`src/rtl/pipe_addsub.sv`:
```
// pipe_addsub: pipelined WIDTH-bit add/subtract with carry-in.
// The adder is cut into STAGES carry segments of SEG = WIDTH/STAGES bits.
// Each stage adds one slice and registers the partial result, the carry
// out of the slice, and the B' bits that later stages still need.
// Optional feature macro: PIPE_ADDSUB_SAT_EN. When it is defined, the last
// stage clamps out_sum to the signed max/min on overflow. out_carry and out_ovf
// still report the raw adder result.
//
// Handshake: a beat moves on a rising edge when its valid is high and the
// receiver's ready is high. An upstream holds its beat stable until it moves.
// in_ready means "stage 0 can load this cycle". out_valid is the valid bit of
// the last stage. While out_valid && !out_ready the outputs stay unchanged.
module pipe_addsub #(
    parameter int WIDTH  = 8,
    parameter int STAGES = 2
) (
    input  logic             clk,
    input  logic             reset,
    input  logic             in_valid,
    output logic             in_ready,
    input  logic [WIDTH-1:0] in_a,
    input  logic [WIDTH-1:0] in_b,
    input  logic             in_cin,
    input  logic             in_sub,
    output logic             out_valid,
    input  logic             out_ready,
    output logic [WIDTH-1:0] out_sum,
    output logic             out_carry,
    output logic             out_ovf
);
    localparam int SEG  = WIDTH / STAGES;
    localparam int LAST = STAGES - 1;

    if (WIDTH < 2 || STAGES < 1 || (WIDTH % STAGES) != 0) begin : g_bad_params
        $error("pipe_addsub: illegal WIDTH/STAGES combination");
    end

    // Per-stage state, gathered into arrays so neighbouring stages can reach it.
    logic [STAGES-1:0] w_v;
    logic [STAGES-1:0] w_c_q;
    logic [WIDTH-1:0]  w_acc_q [STAGES];
    logic [STAGES-1:0] w_en;

    // A stage can load when it is empty or its beat leaves this cycle.
    // The chain is evaluated from the output backwards, so a bubble is always filled.
    always_comb begin
        w_en       = '0;
        w_en[LAST] = !w_v[LAST] || out_ready;
        for (int k = LAST - 1; k >= 0; k--) begin
            w_en[k] = !w_v[k] || w_en[k+1];
        end
    end

    assign in_ready  = w_en[0];
    assign out_valid = w_v[LAST];
    assign out_sum   = w_acc_q[LAST];
    assign out_carry = w_c_q[LAST];

    for (genvar k = 0; k < STAGES; k++) begin : g_stage
        localparam int LO = k * SEG;       // lowest bit handled by this stage
        localparam int BW = WIDTH - LO;    // B' bits still pending at this stage

        // w_acc holds the finished sum bits below LO and the raw A bits from LO upward.
        logic [WIDTH-1:0] w_acc;
        logic [BW-1:0]    w_b;
        logic             w_cin;
        logic             w_vin;
        logic [SEG:0]     w_seg;
        logic [WIDTH-1:0] w_acc_nxt;
        logic [WIDTH-1:0] w_acc_d;
        logic             w_load;
        logic             r_v;
        logic             r_c;
        logic [WIDTH-1:0] r_acc;

        if (k == 0) begin : g_src
            assign w_acc = in_a;
            assign w_b   = in_sub ? ~in_b : in_b;
            assign w_cin = in_sub ^ in_cin;
            assign w_vin = in_valid;
        end else begin : g_src
            assign w_acc = w_acc_q[k-1];
            assign w_b   = g_stage[k-1].g_fwd.r_bhi;
            assign w_cin = w_c_q[k-1];
            assign w_vin = w_v[k-1];
        end

        assign w_seg  = {1'b0, w_acc[LO +: SEG]} + {1'b0, w_b[SEG-1:0]}
                      + {{SEG{1'b0}}, w_cin};
        assign w_load = w_en[k] && w_vin;

        // Put this stage's slice of the sum in place of the A bits it used.
        always_comb begin
            w_acc_nxt            = w_acc;
            w_acc_nxt[LO +: SEG] = w_seg[SEG-1:0];
        end

        if (k < LAST) begin : g_fwd
            logic [BW-SEG-1:0] r_bhi;

            // Forward the B' bits that later stages still need.
            always_ff @(posedge clk) begin
                if (reset) begin
                    r_bhi <= '0;
                end else if (w_load) begin
                    r_bhi <= w_b[BW-1:SEG];
                end
            end

            assign w_acc_d = w_acc_nxt;
        end else begin : g_out
            logic w_ovf;
            logic r_ovf;

            // Carry into the MSB is recovered from the MSB sum bit and the MSB operand bits.
            assign w_ovf = w_seg[SEG-1] ^ w_acc[WIDTH-1] ^ w_b[BW-1] ^ w_seg[SEG];

`ifdef PIPE_ADDSUB_SAT_EN
            // On overflow, clamp to the signed limit on the side that A's sign selects.
            always_comb begin
                w_acc_d = w_acc_nxt;
                if (w_ovf) begin
                    w_acc_d = w_acc[WIDTH-1] ? {1'b1, {(WIDTH-1){1'b0}}}
                                             : {1'b0, {(WIDTH-1){1'b1}}};
                end
            end
`else
            assign w_acc_d = w_acc_nxt;
`endif

            // Overflow flag for the output beat. It loads only with the data.
            always_ff @(posedge clk) begin
                if (reset) begin
                    r_ovf <= 1'b0;
                end else if (w_load) begin
                    r_ovf <= w_ovf;
                end
            end

            assign out_ovf = r_ovf;
        end

        // Valid bit: take the upstream valid whenever this stage can load.
        always_ff @(posedge clk) begin
            if (reset) begin
                r_v <= 1'b0;
            end else if (w_en[k]) begin
                r_v <= w_vin;
            end
        end

        // Data and carry registers change only when a beat is loaded.
        always_ff @(posedge clk) begin
            if (reset) begin
                r_acc <= '0;
                r_c   <= 1'b0;
            end else if (w_load) begin
                r_acc <= w_acc_d;
                r_c   <= w_seg[SEG];
            end
        end

        assign w_v[k]     = r_v;
        assign w_c_q[k]   = r_c;
        assign w_acc_q[k] = r_acc;
    end
endmodule
```
`config.mk`:
```
export PLATFORM = asap7
export DESIGN_NAME = pipe_addsub
export DESIGN_NICKNAME = d
export VERILOG_FILES = /design/src/rtl/pipe_addsub.sv
export SDC_FILE = /design/constraint.sdc
export NUM_CORES = 1
export LEC_CHECK = 0
export BUFFER_PORTS_ARGS = -buffer_cell BUFx2_ASAP7_75t_R
export CAP_MARGIN = 0
export CORE_MARGIN = 1
export CORE_UTILIZATION = 55
export CORNER = WC
export CTS_BUF_LIST = BUFx16f_ASAP7_75t_R
export DETAILED_ROUTE_END_ITERATION = 10
export PLACE_DENSITY = 0.81
export SYNTH_ARGS = -nofsm -noshare
export SYNTH_HDL_FRONTEND = slang
export SYNTH_SLANG_ARGS = --single-unit
```
`constraint.sdc`:
```
# times in ps, capacitances in fF
create_clock -name clk -period 880 [get_ports clk]
set_input_delay 88 -clock clk [delete_from_list [all_inputs] [get_ports clk]]
set_output_delay 88 -clock clk [all_outputs]
set_load 10 [all_outputs]
```
==> metrics.csv, run 1 <==
stage;metric;value;unit
global_route;grt_pass1_wl;485;µm
worst_hold_path;min_from;reset;
pwr;power_density;3440;nW/µm²
setup_path;crit_family;XOR/XNOR gates;
placement;io_buffers;33;
die;core-area;36.2;µm²
global_route;grt_util_all_layers;5.68;%
setup_path;crit_required;911;ps
routing;m3_length;129;µm
timing;finClkSkew;2.63;ps
worst_hold_path;worst_hold_path_type;in2reg;
routing;via_per_inst;5.63;
routing;drtIter0Drc;55;
routing;ant_nets;0;
timing;min_period;451;ps
final_layout;nNetsFinal;194;
setup_path;rrSetupSlack;432;ps
timing;setup_viol;0;
outcome;status;complete, no violations;
final_layout;stdcell_count;209;
timing;slew_violations;0;
die;io_pins;34;
worst_hold_path;whs_path_depth;2;
pwr;leakage;0.247;µW
final_layout;drive_gt1_share;47.3;%
clock_tree;clk_pin_slew;15;ps
clock_tree;clk_latency;51;ps
clock_tree;clock_path_buffers;2;
timing;max_slew_margin;36.5;%
setup_path;rr_worst_depth;8;
placement;gp_routability_congestion;0.498;
routing;wl_m2;99;µm
synthesis;syn_area_per_cell;0.134;µm²
synthesis;mappedNetlistArea;20.7;µm²
placement;dp_hpwl;230;µm
global_route;grt_pass1_vias;1189;
timing;rsz0062_at_grt;no;
flow_run;maxCapViolCount;0;
routing;vias;1177;
synthesis;yosys-top-cells-area;DFFHQNx1 35%, OA211x2 11%, NAND2x1 6.3%, FAx1 5.9%, BUFx2 5.6%;
setup_path;reg2reg_to;out_sum[7];
die;dieArea;66.2;µm²
routing;firstDrtPassIters;2;
synthesis;yosysTopAreaCell;DFFHQNx1;
die;initial_core_util;57.1;%
clock_tree;cts_tree;done;
routing;wl_m4;29;µm
global_route;grt_max_degree;22;
final_layout;finalInstanceArea;22.6;µm²
setup_path;worst_setup_path_end_kind;flop;
pwr;ir_worst_vdd;1580;µV
final_layout;final_cell_mix;33 x BUFx2, 25 x INVx1, 25 x DFFHQNx1;
synthesis;yosys_warnings;1;
clock_tree;postCtsSetupRepairBufs;0;
timing;finalCritPeriodShare;51.2;%
routing;wl_per_cell;1.33;µm
global_route;grt_remaining_overflow;0;
clock_tree;cts_buffers;3;
setup_path;critPathKind;in2reg;
clock_tree;clock-sinks;25;
setup_path;arrival;482;ps
setup_path;cp_cell_sequence;BUFx2 -> XNOR2x2 -> FAx1 -> FAx1 -> XNOR2x2 -> XNOR2x2 -> OA21x2 -> NOR2x1;
final_layout;final_common_cell;BUFx2;
die;die_x;8.14;µm
clock_tree;hold_buffers;0;
die;rows;22;
synthesis;synth_nets;183;
clock_tree;ctsResizeCount;0;
routing;drc;0;
synthesis;netlist_instances;155;
setup_path;max_stage_delay;69;ps
timing;hold_slack;68.2;ps
timing;max_freq;2220;MHz
setup_path;path_buf_inv;1;
clock_tree;h-tree-depth;1;
placement;dpl_cell_area;21.6;µm²
final_layout;area_growth;9.15;%
synthesis;ys_ff_latch;25;
setup_path;slowest_stage;XNOR2x2;
setup_path;crit_fanout;9;
placement;dp.cells;205;
synthesis;synth_seq_area_share;35.2;%
synthesis;synthDominantCellAreaShare;35.2;%
routing;routed_wirelength;277;µm
setup_path;rr_startpoint;g_stage[0].r_acc[4];
timing;hold_viol_final;0;
setup_path;cp_num_cells;8;
die;die_h;8.14;µm
setup_path;crit_top_cell;XNOR2x2;
worst_hold_path;whs_endpoint;g_stage[0].r_v;
clock_tree;cts_root_buf;BUFx16f;
timing;worst-slew-pin-transition;203;ps
setup_path;crit_path_start_kind;input port;
timing;setup_tns;0;ps
synthesis;yosys.cell_types.count;20;
final_layout;num_antenna_cells;0;
synthesized netlist by cell type:
library cell and n:
XNOR2x2 7, AO21x1 7, BUFx2 16, OR2x4 1, NAND2x1 15, FAx1 6
BUFx5 1, XOR2x2 7, AOI21x1 2, BUFx12f 1, OA211x2 20, NOR2x1 3
INVx1 24, NAND2x2 1, BUFx3 1, DFFHQNx1 25, BUFx6f 8, OA21x2 2
OR3x1 4, MAJx2 4
state kept, by name, summed over array words and instances, names as in the netlist:
| register | count |
|---|---|
| g_stage.r_acc | 8 |
| out_sum | 8 |
| out_carry | 1 |
| out_ovf | 1 |
| g_stage.r_v | 1 |
| g_stage.r_c | 1 |
| out_valid | 1 |
| g_stage.g_fwd.r_bhi | 4 |
report_power, final:
part	internal [µW]	switching, µW	total (µW)
logic	9.15	9.80	19.1
registers	29.6	1.37	31.0
clock network	18.6	8.88	27.5
total	57.3	20.1	77.7
metal layers:
layer  vias up  GRT usage, %  share of wire [%]
M3          62          10.7                 47
M5           0          3.41                6.5
M4          15          3.00                 10
M7           -             0                  0
M1         480             -                  -
M2         620          11.0                 36
M6           0             0                  0
logic make-up (layout without fill, tap and decap cells):
family	after synthesis	count (layout)	share of synthesized area [%]
flops	25	25	35.2
buf+inv	51	61	18.6
fa+ha+maj	10	10	8.45
compound gates	31	31	16.3
simple gates	24	24	10.6
xor+xnor	14	14	10.8
per-stage QoR:
stage | setup WS, ps | power (µW) | util, %
floorplan | 362 | 50.7 | -
finish | 429 | 77.7 | 62.3
global placement | 377 | 50.6 | 59.6
global route | 408 | 79.7 | 62.3
detailed placement | 367 | 50.9 | 59.6
CTS | 426 | 78.1 | 62.3
worst max-delay path by stage:
| stage | start | endpoint | slack, ps |
|---|---|---|---|
| after floorplan | in_sub | g_stage[0].r_acc[3] | 362 |
| after global placement | in_sub | g_stage[0].r_acc[2] | 377 |
| after detailed placement | in_sub | g_stage[0].r_acc[2] | 367 |
| after CTS | in_sub | g_stage[0].r_acc[2] | 426 |
| after global routing | in_sub | g_stage[0].r_acc[2] | 408 |
| final | in_sub | g_stage[0].r_acc[2] | 429 |
cell type report:
cell class                 count  area (µm²)
fill                         183        13.6
clock buffer                   3       0.962
clock inverter                 1      0.0437
multi-input combinational     79        9.56
timing repair buffer          33        2.41
inverter                      24        1.05
sequential                    25        7.29
tap                           44        1.28
Note: power is estimated with default switching activity, not from simulation.
==> run 2: changes to the inputs <==
CORE_UTILIZATION = 49   (was 55)
PLACE_DENSITY = 0.77   (was 0.81)
clock period = 390 ps   (was 880 ps; I/O delays follow)
==> metrics.csv, run 2 (synthesized netlist as in run 1, its figures left out) <==
stage;metric;value;unit;change
outcome;status;complete, but fails checks;;
outcome;violations;negative setup slack;;
global_route;grt_busiest_layer;M3;;
timing;slew_violations;0;;unchanged
routing;wl_per_cell;1.38;µm;+4.0%
global_route;grt_max_degree;22;;unchanged
setup_path;crit_required;420;ps;-491 ps
final_layout;nNetsFinal;205;;+5.7%
pwr;combPwrFrac;25.7;%;+1.1 points
clock_tree;cts_tree;done;;
clock_tree;clock_path_buffers;2;;unchanged
setup_path;critPathKind;reg2reg;;
routing;drc;0;;unchanged
pwr;p_seq_share;39.3;%;-0.6 points
clock_tree;h-tree-depth;1;;unchanged
timing;hold_slack;18.2;ps;-49.9 ps
clock_tree;clock-sinks;25;;unchanged
timing;hold_viol_final;0;;unchanged
die;die_x;8.50;µm;+4.5%
pwr;leakage;0.264;µW;+6.8%
global_route;grt_pass1_vias;1265;;+6.4%
clock_tree;clk_latency;51;ps;about the same
final_layout;final_cell_mix;43 x BUFx2, 25 x DFFHQNx1, 21 x INVx1;;
timing;timing.final.ws_setup;-23.1;ps;-452 ps
placement;dp_hpwl;247;µm;+7.6%
worst_hold_path;worst_hold_path_type;in2reg;;
timing;min_period;413;ps;
final_layout;fillers;199;;+8.7%
die;dieArea;72.3;µm²;+9.2%
final_layout;drive_gt1_share;52.8;%;+5.6 points
timing;rsz0062_at_grt;yes;;
final_layout;stdcell_count;222;;+6.2%
global_route;grt_pass1_wl;524;µm;+8.0%
global_route;grtUsagem4;2.56;%;-0.44 points
pwr;power_density;7540;nW/µm²;+120%
pwr;clkPwrFrac;35.1;%;-0.3 points
timing;max_freq;2420;MHz;
setup_path;worst_setup_path_end_kind;flop;;
clock_tree;clk_pin_slew;16;ps;about the same
setup_path;crit_path_start_kind;flop;;
placement;dp_worst_setup_slack;-40.6;ps;-407 ps
die;core-area;39.9;µm²;+10%
pwr;p_int;131;µW;+130%
routing;firstDrtPassIters;3;;+1
timing;worst-slew-pin-transition;203;ps;+0.0857 ps
setup_path;cp_cell_sequence;INVx2 -> FAx1 -> MAJx2 -> MAJx2 -> INVx2 -> FAx1 -> NAND2x1 -> OA211x2;;
routing;routed_wirelength;306;µm;+10%
final_layout;finalInstanceArea;23.5;µm²;+4.1%
timing;finClkSkew;2.39;ps;-0.246 ps
clock_tree;cts_buffers;3;;unchanged
final_layout;num_antenna_cells;0;;unchanged
setup_path;slowest_stage;DFFHQNx1;;
setup_path;arrival;443;ps;-39 ps
timing;setup_viol;4;;+4
routing;via_per_inst;5.50;;-2.3%
routing;vias;1222;;+3.8%
global_route;grt_remaining_overflow;0;;unchanged
clock_tree;hold_buffers;0;;unchanged
die;io_pins;34;;unchanged
placement;gp_routability_congestion;0.478;;-4.0%
routing;ant_nets;0;;unchanged
placement;dp.cells;216;;+5.4%
global_route;grt_util_all_layers;5.90;%;+0.22 points
setup_path;max_stage_delay;79;ps;+9 ps
setup_path;crit_fanout;2;;-7
flow_run;maxCapViolCount;0;;unchanged
final_layout;area_growth;13.7;%;
die;rows;23;;+4.5%
die;initial_core_util;51.9;%;-5.2 points
placement;io_buffers;33;;unchanged
pwr;p_sw;46.2;µW;+130%
routing;drtIter0Drc;42;;-24%
pwr;swShare;26.0;%;+0.21 points
die;die_h;8.50;µm;+4.5%
pwr;ir_worst_vdd;3000;µV;+90%
global_route;m3_usage;12.1;%;+1.4 points
final_layout;final_common_cell;BUFx2;;
placement;dpl_cell_area;22.4;µm²;+3.5%
clock_tree;cts_root_buf;BUFx16f;;
timing;finalCritPeriodShare;106;%;
timing;max_slew_margin;36.4;%;about the same
global_route;grt_util_m2;11.3;%;+0.34 points
## run 2: power by group through the flow
stage | logic [µW] | registers [µW] | clock network (µW)
floorplan | 43.7 | 71.0 | 0
global placement | 44.6 | 71.0 | 0
detailed placement | 45.3 | 71.0 | 0
CTS | 45.6 | 69.7 | 62.5
global route | 47.6 | 69.9 | 64.1
finish | 45.5 | 69.7 | 62.2
## run 2: layout make-up
class	instances	area, µm²	area share (%)
Clock buffer	3	0.962	4.09
Multi-Input combinational cell	79	9.56	40.6
Tap cell	46	1.34	5.70
Timing Repair Buffer	44	3.22	13.7
Sequential cell	25	7.29	31.0
Inverter	24	1.11	4.71
Clock inverter	1	0.0437	0.186
## run 2: final timing paths
path / depth (start not counted) / slack [ps] / from / to
setup / recovery: 8 / -23 / g_stage[0].r_c / out_sum[7]
hold / removal: 2 / 18 / reset / g_stage[0].r_v
setup reg to reg: 8 / -23 / g_stage[0].r_c / out_sum[7]
hold reg to reg: 2 / 96 / out_sum[6] / out_sum[6]
## run 2: per-layer routing
metal | wire length, µm | vias up
M7 | 0 | -
M6 | 0 | 0
M5 | 15 | 0
M4 | 31 | 12
M3 | 153 | 58
M2 | 107 | 650
M1 | - | 502
## run 2: timing repair
item | CTS | global route
setup buffers | 1 | 1
pin swaps | 5 | 1
setup endpoints to repair | 3 | 4
gates resized for setup | 1 | 0
## run 2: metrics by stage
stage / total power, µW / TNS, ps / utilization [%]
2_1_floorplan: 115 / -135 / -
3_3_place_gp: 116 / -91.6 / 56.0
3_5_place_dp: 116 / -138 / 56.0
4_1_cts: 178 / -63.8 / 58.8
5_1_grt: 182 / -122 / 59.0
6_report: 177 / -65.6 / 59.0
## run 2: worst max-delay path: cells and delay by family (launching register included)
family	cells	cell delay, ps
buffers and inverters	2	34
AO/OA/AOI/OAI	1	44
flip-flops	1	79
adder cells (fa/ha/maj)	4	210
AND/OR/NAND/NOR	1	24
==> run 3: changes to the inputs <==
BUFFER_PORTS_ARGS = -buffer_cell BUFx3_ASAP7_75t_R   (was -buffer_cell BUFx2_ASAP7_75t_R)
CORE_ASPECT_RATIO = 2   (was default)
SKIP_CTS_REPAIR_TIMING = 1   (was default)
==> metrics.csv, run 3 (synthesized netlist as in run 1, its figures left out) <==
stage;metric;value;unit;change
outcome;status;complete, but fails checks;;
outcome;violations;negative setup slack;;
routing;ant_nets;0;;unchanged
timing;finClkSkew;3.38;ps;+0.990 ps
placement;dp_hpwl;255;µm;+3.3%
pwr;power_density;7280;nW/µm²;-3.4%
pwr;clkPwrFrac;35.0;%;about the same
pwr;p_seq_share;38.7;%;-0.6 points
final_layout;num_antenna_cells;0;;unchanged
setup_path;reg2reg_to;out_sum[7];;
global_route;grt_max_degree;22;;unchanged
routing;firstDrtPassIters;2;;-1
pwr;combPwrFrac;26.3;%;+0.6 points
die;die_x;6.60;µm;-22%
clock_tree;clock-sinks;25;;unchanged
pwr;p_int;133;µW;+1.6%
placement;io_buffers;33;;unchanged
final_layout;post-route-util;61.2;%;+2.2 points
timing;hold_viol_final;0;;unchanged
setup_path;cp_cell_sequence;INVx2 -> FAx1 -> MAJx2 -> MAJx2 -> INVx2 -> FAx1 -> NAND2x1 -> OA211x2;;
pwr;leakage;0.286;µW;+8.3%
routing;drc;0;;unchanged
worst_hold_path;worst_hold_path_type;in2reg;;
setup_path;rr_worst_depth;8;;unchanged
final_layout;fillers;220;;+11%
setup_path;crit_fanout;2;;unchanged
setup_path;crit_start;g_stage[0].r_c;;
pwr;swShare;26.0;%;about the same
clock_tree;clock_path_buffers;2;;unchanged
setup_path;slowest_stage;FAx1;;
placement;gp_routability_congestion;0.520;;+8.8%
die;die_h;11.2;µm;+32%
setup_path;rr_startpoint;g_stage[0].r_c;;
final_layout;final_cell_mix;33 x BUFx3, 25 x DFFHQNx1, 20 x INVx1, 20 x OA211x2, 15 x NAND2x1;;
pwr;p_sw;46.9;µW;+1.6%
placement;dp_worst_setup_slack;-36.0;ps;+4.59 ps
setup_path;rrSetupSlack;-34;ps;-11 ps
timing;worst-slew-pin-transition;196;ps;-7.32 ps
setup_path;max_stage_delay;85;ps;+6 ps
routing;drtIter0Drc;49;;+17%
timing;setup_viol;3;;-1
die;core-area;40.4;µm²;+1.3%
routing;via_per_inst;4.90;;-11%
global_route;grt_pass1_vias;1331;;+5.2%
timing;min_period;424;ps;+11.0 ps
worst_hold_path;whs_path_depth;2;;unchanged
setup_path;critPathKind;reg2reg;;
clock_tree;h-tree-depth;1;;unchanged
clock_tree;cts_tree;done;;
final_layout;stdcell_count;244;;+9.9%
final_layout;area_growth;19.5;%;
clock_tree;cts_buffers;3;;unchanged
setup_path;endpoint;out_sum[7];;
final_layout;drive_gt1_share;53.9;%;+1.1 points
setup_path;arrival;454;ps;+11 ps
clock_tree;clk_pin_slew;17;ps;about the same
timing;rsz0062_at_grt;yes;;
timing;max_slew_margin;38.7;%;+2.3 points
placement;dp.cells;238;;+10%
setup_path;crit_path_start_kind;flop;;
final_layout;finalInstanceArea;24.7;µm²;+5.1%
placement;dpl_cell_area;23.6;µm²;+5.4%
die;dieArea;73.8;µm²;+2.2%
global_route;grt_pass1_wl;510;µm;-2.7%
setup_path;crit_required;420;ps;about the same
setup_path;worst_setup_path_end_kind;flop;;
final_layout;seq_area;7.29;µm²;unchanged
routing;wl_per_cell;1.22;µm;-12%
timing;finalCritPeriodShare;109;%;+2.8 points
final_layout;multi_input_area;9.56;µm²;unchanged
routing;vias;1196;;-2.1%
timing;hold_slack;9.85;ps;-8.38 ps
pwr;ir_worst_vdd;4140;µV;+38%
die;io_pins;34;;unchanged
global_route;grt_util_all_layers;5.32;%;-0.58 points
die;initial_core_util;51.2;%;-0.66 points
timing;max_freq;2360;MHz;-2.6%
global_route;grt_remaining_overflow;0;;unchanged
flow_run;maxCapViolCount;0;;unchanged
routing;routed_wirelength;297;µm;-2.9%
die;rows;33;;+43%
clock_tree;clk_latency;52;ps;about the same
final_layout;final_common_cell;BUFx3;;
timing;slew_violations;0;;unchanged
clock_tree;cts_root_buf;BUFx16f;;
final_layout;nNetsFinal;207;;+0.98%
timing;timing.final.ws_setup;-34.1;ps;-11.0 ps
run 3: cell types whose count changed in the layout (fill, tap and decap cells not counted):
cell / previous run / this run
BUFx3: 1 / 33
BUFx2: 43 / 13
INVx1: 21 / 20
INVx2: 4 / 5
run 3: metal layers:
metal,vias to the layer above,wire (µm),track usage (%)
M4,17,28,2.85
M6,0,0,0
M7,-,0,0
M3,53,169,12.6
M1,506,-,-
M2,620,86,7.86
M5,0,11,2.20
run 3: power by group through the flow:
stage,sequential [µW],clock [µW],combinational [µW]
finish,69.7,63.1,47.4
global route,70.0,64.8,49.5
CTS,69.7,63.2,47.4
detailed placement,71.1,0,47.3
global placement,71.0,0,46.7
floorplan,71.0,0,43.7
run 3: final cells by class:
cell class                      count  area share, %
Clock buffer                        3           3.89
Timing Repair Buffer               46           15.5
Clock inverter                      1          0.236
Inverter                           24           4.48
Tap cell                           66           7.78
Sequential cell                    25           29.5
Multi-Input combinational cell     79           38.7
run 3: stage by stage:
stage	setup TNS (ps)	total power (µW)
2_1_floorplan	-135	115
6_report	-69.2	180
3_5_place_dp	-130	118
4_1_cts	-66.3	180
3_3_place_gp	-82.9	118
5_1_grt	-105	184
run 3: worst min path at each step:
stage | slack [ps] | endpoint | start
6_report | 10 | g_stage[0].r_v | reset
5_1_grt | 13 | g_stage[0].r_v | reset
4_1_cts | 12 | g_stage[0].r_v | reset
3_5_place_dp | 67 | g_stage[0].r_v | reset
3_3_place_gp | 67 | g_stage[0].r_v | reset
2_1_floorplan | 30 | g_stage[0].r_v | reset
run 3: worst max-delay path: cells and delay by family, from the launching register on:
kind,cells,cell delay [ps]
adders and majority gates,4,215
DFF,1,81
AOI/OAI and AO/OA,1,44
buffers and inverters,2,37
and+or+nand+nor,1,24
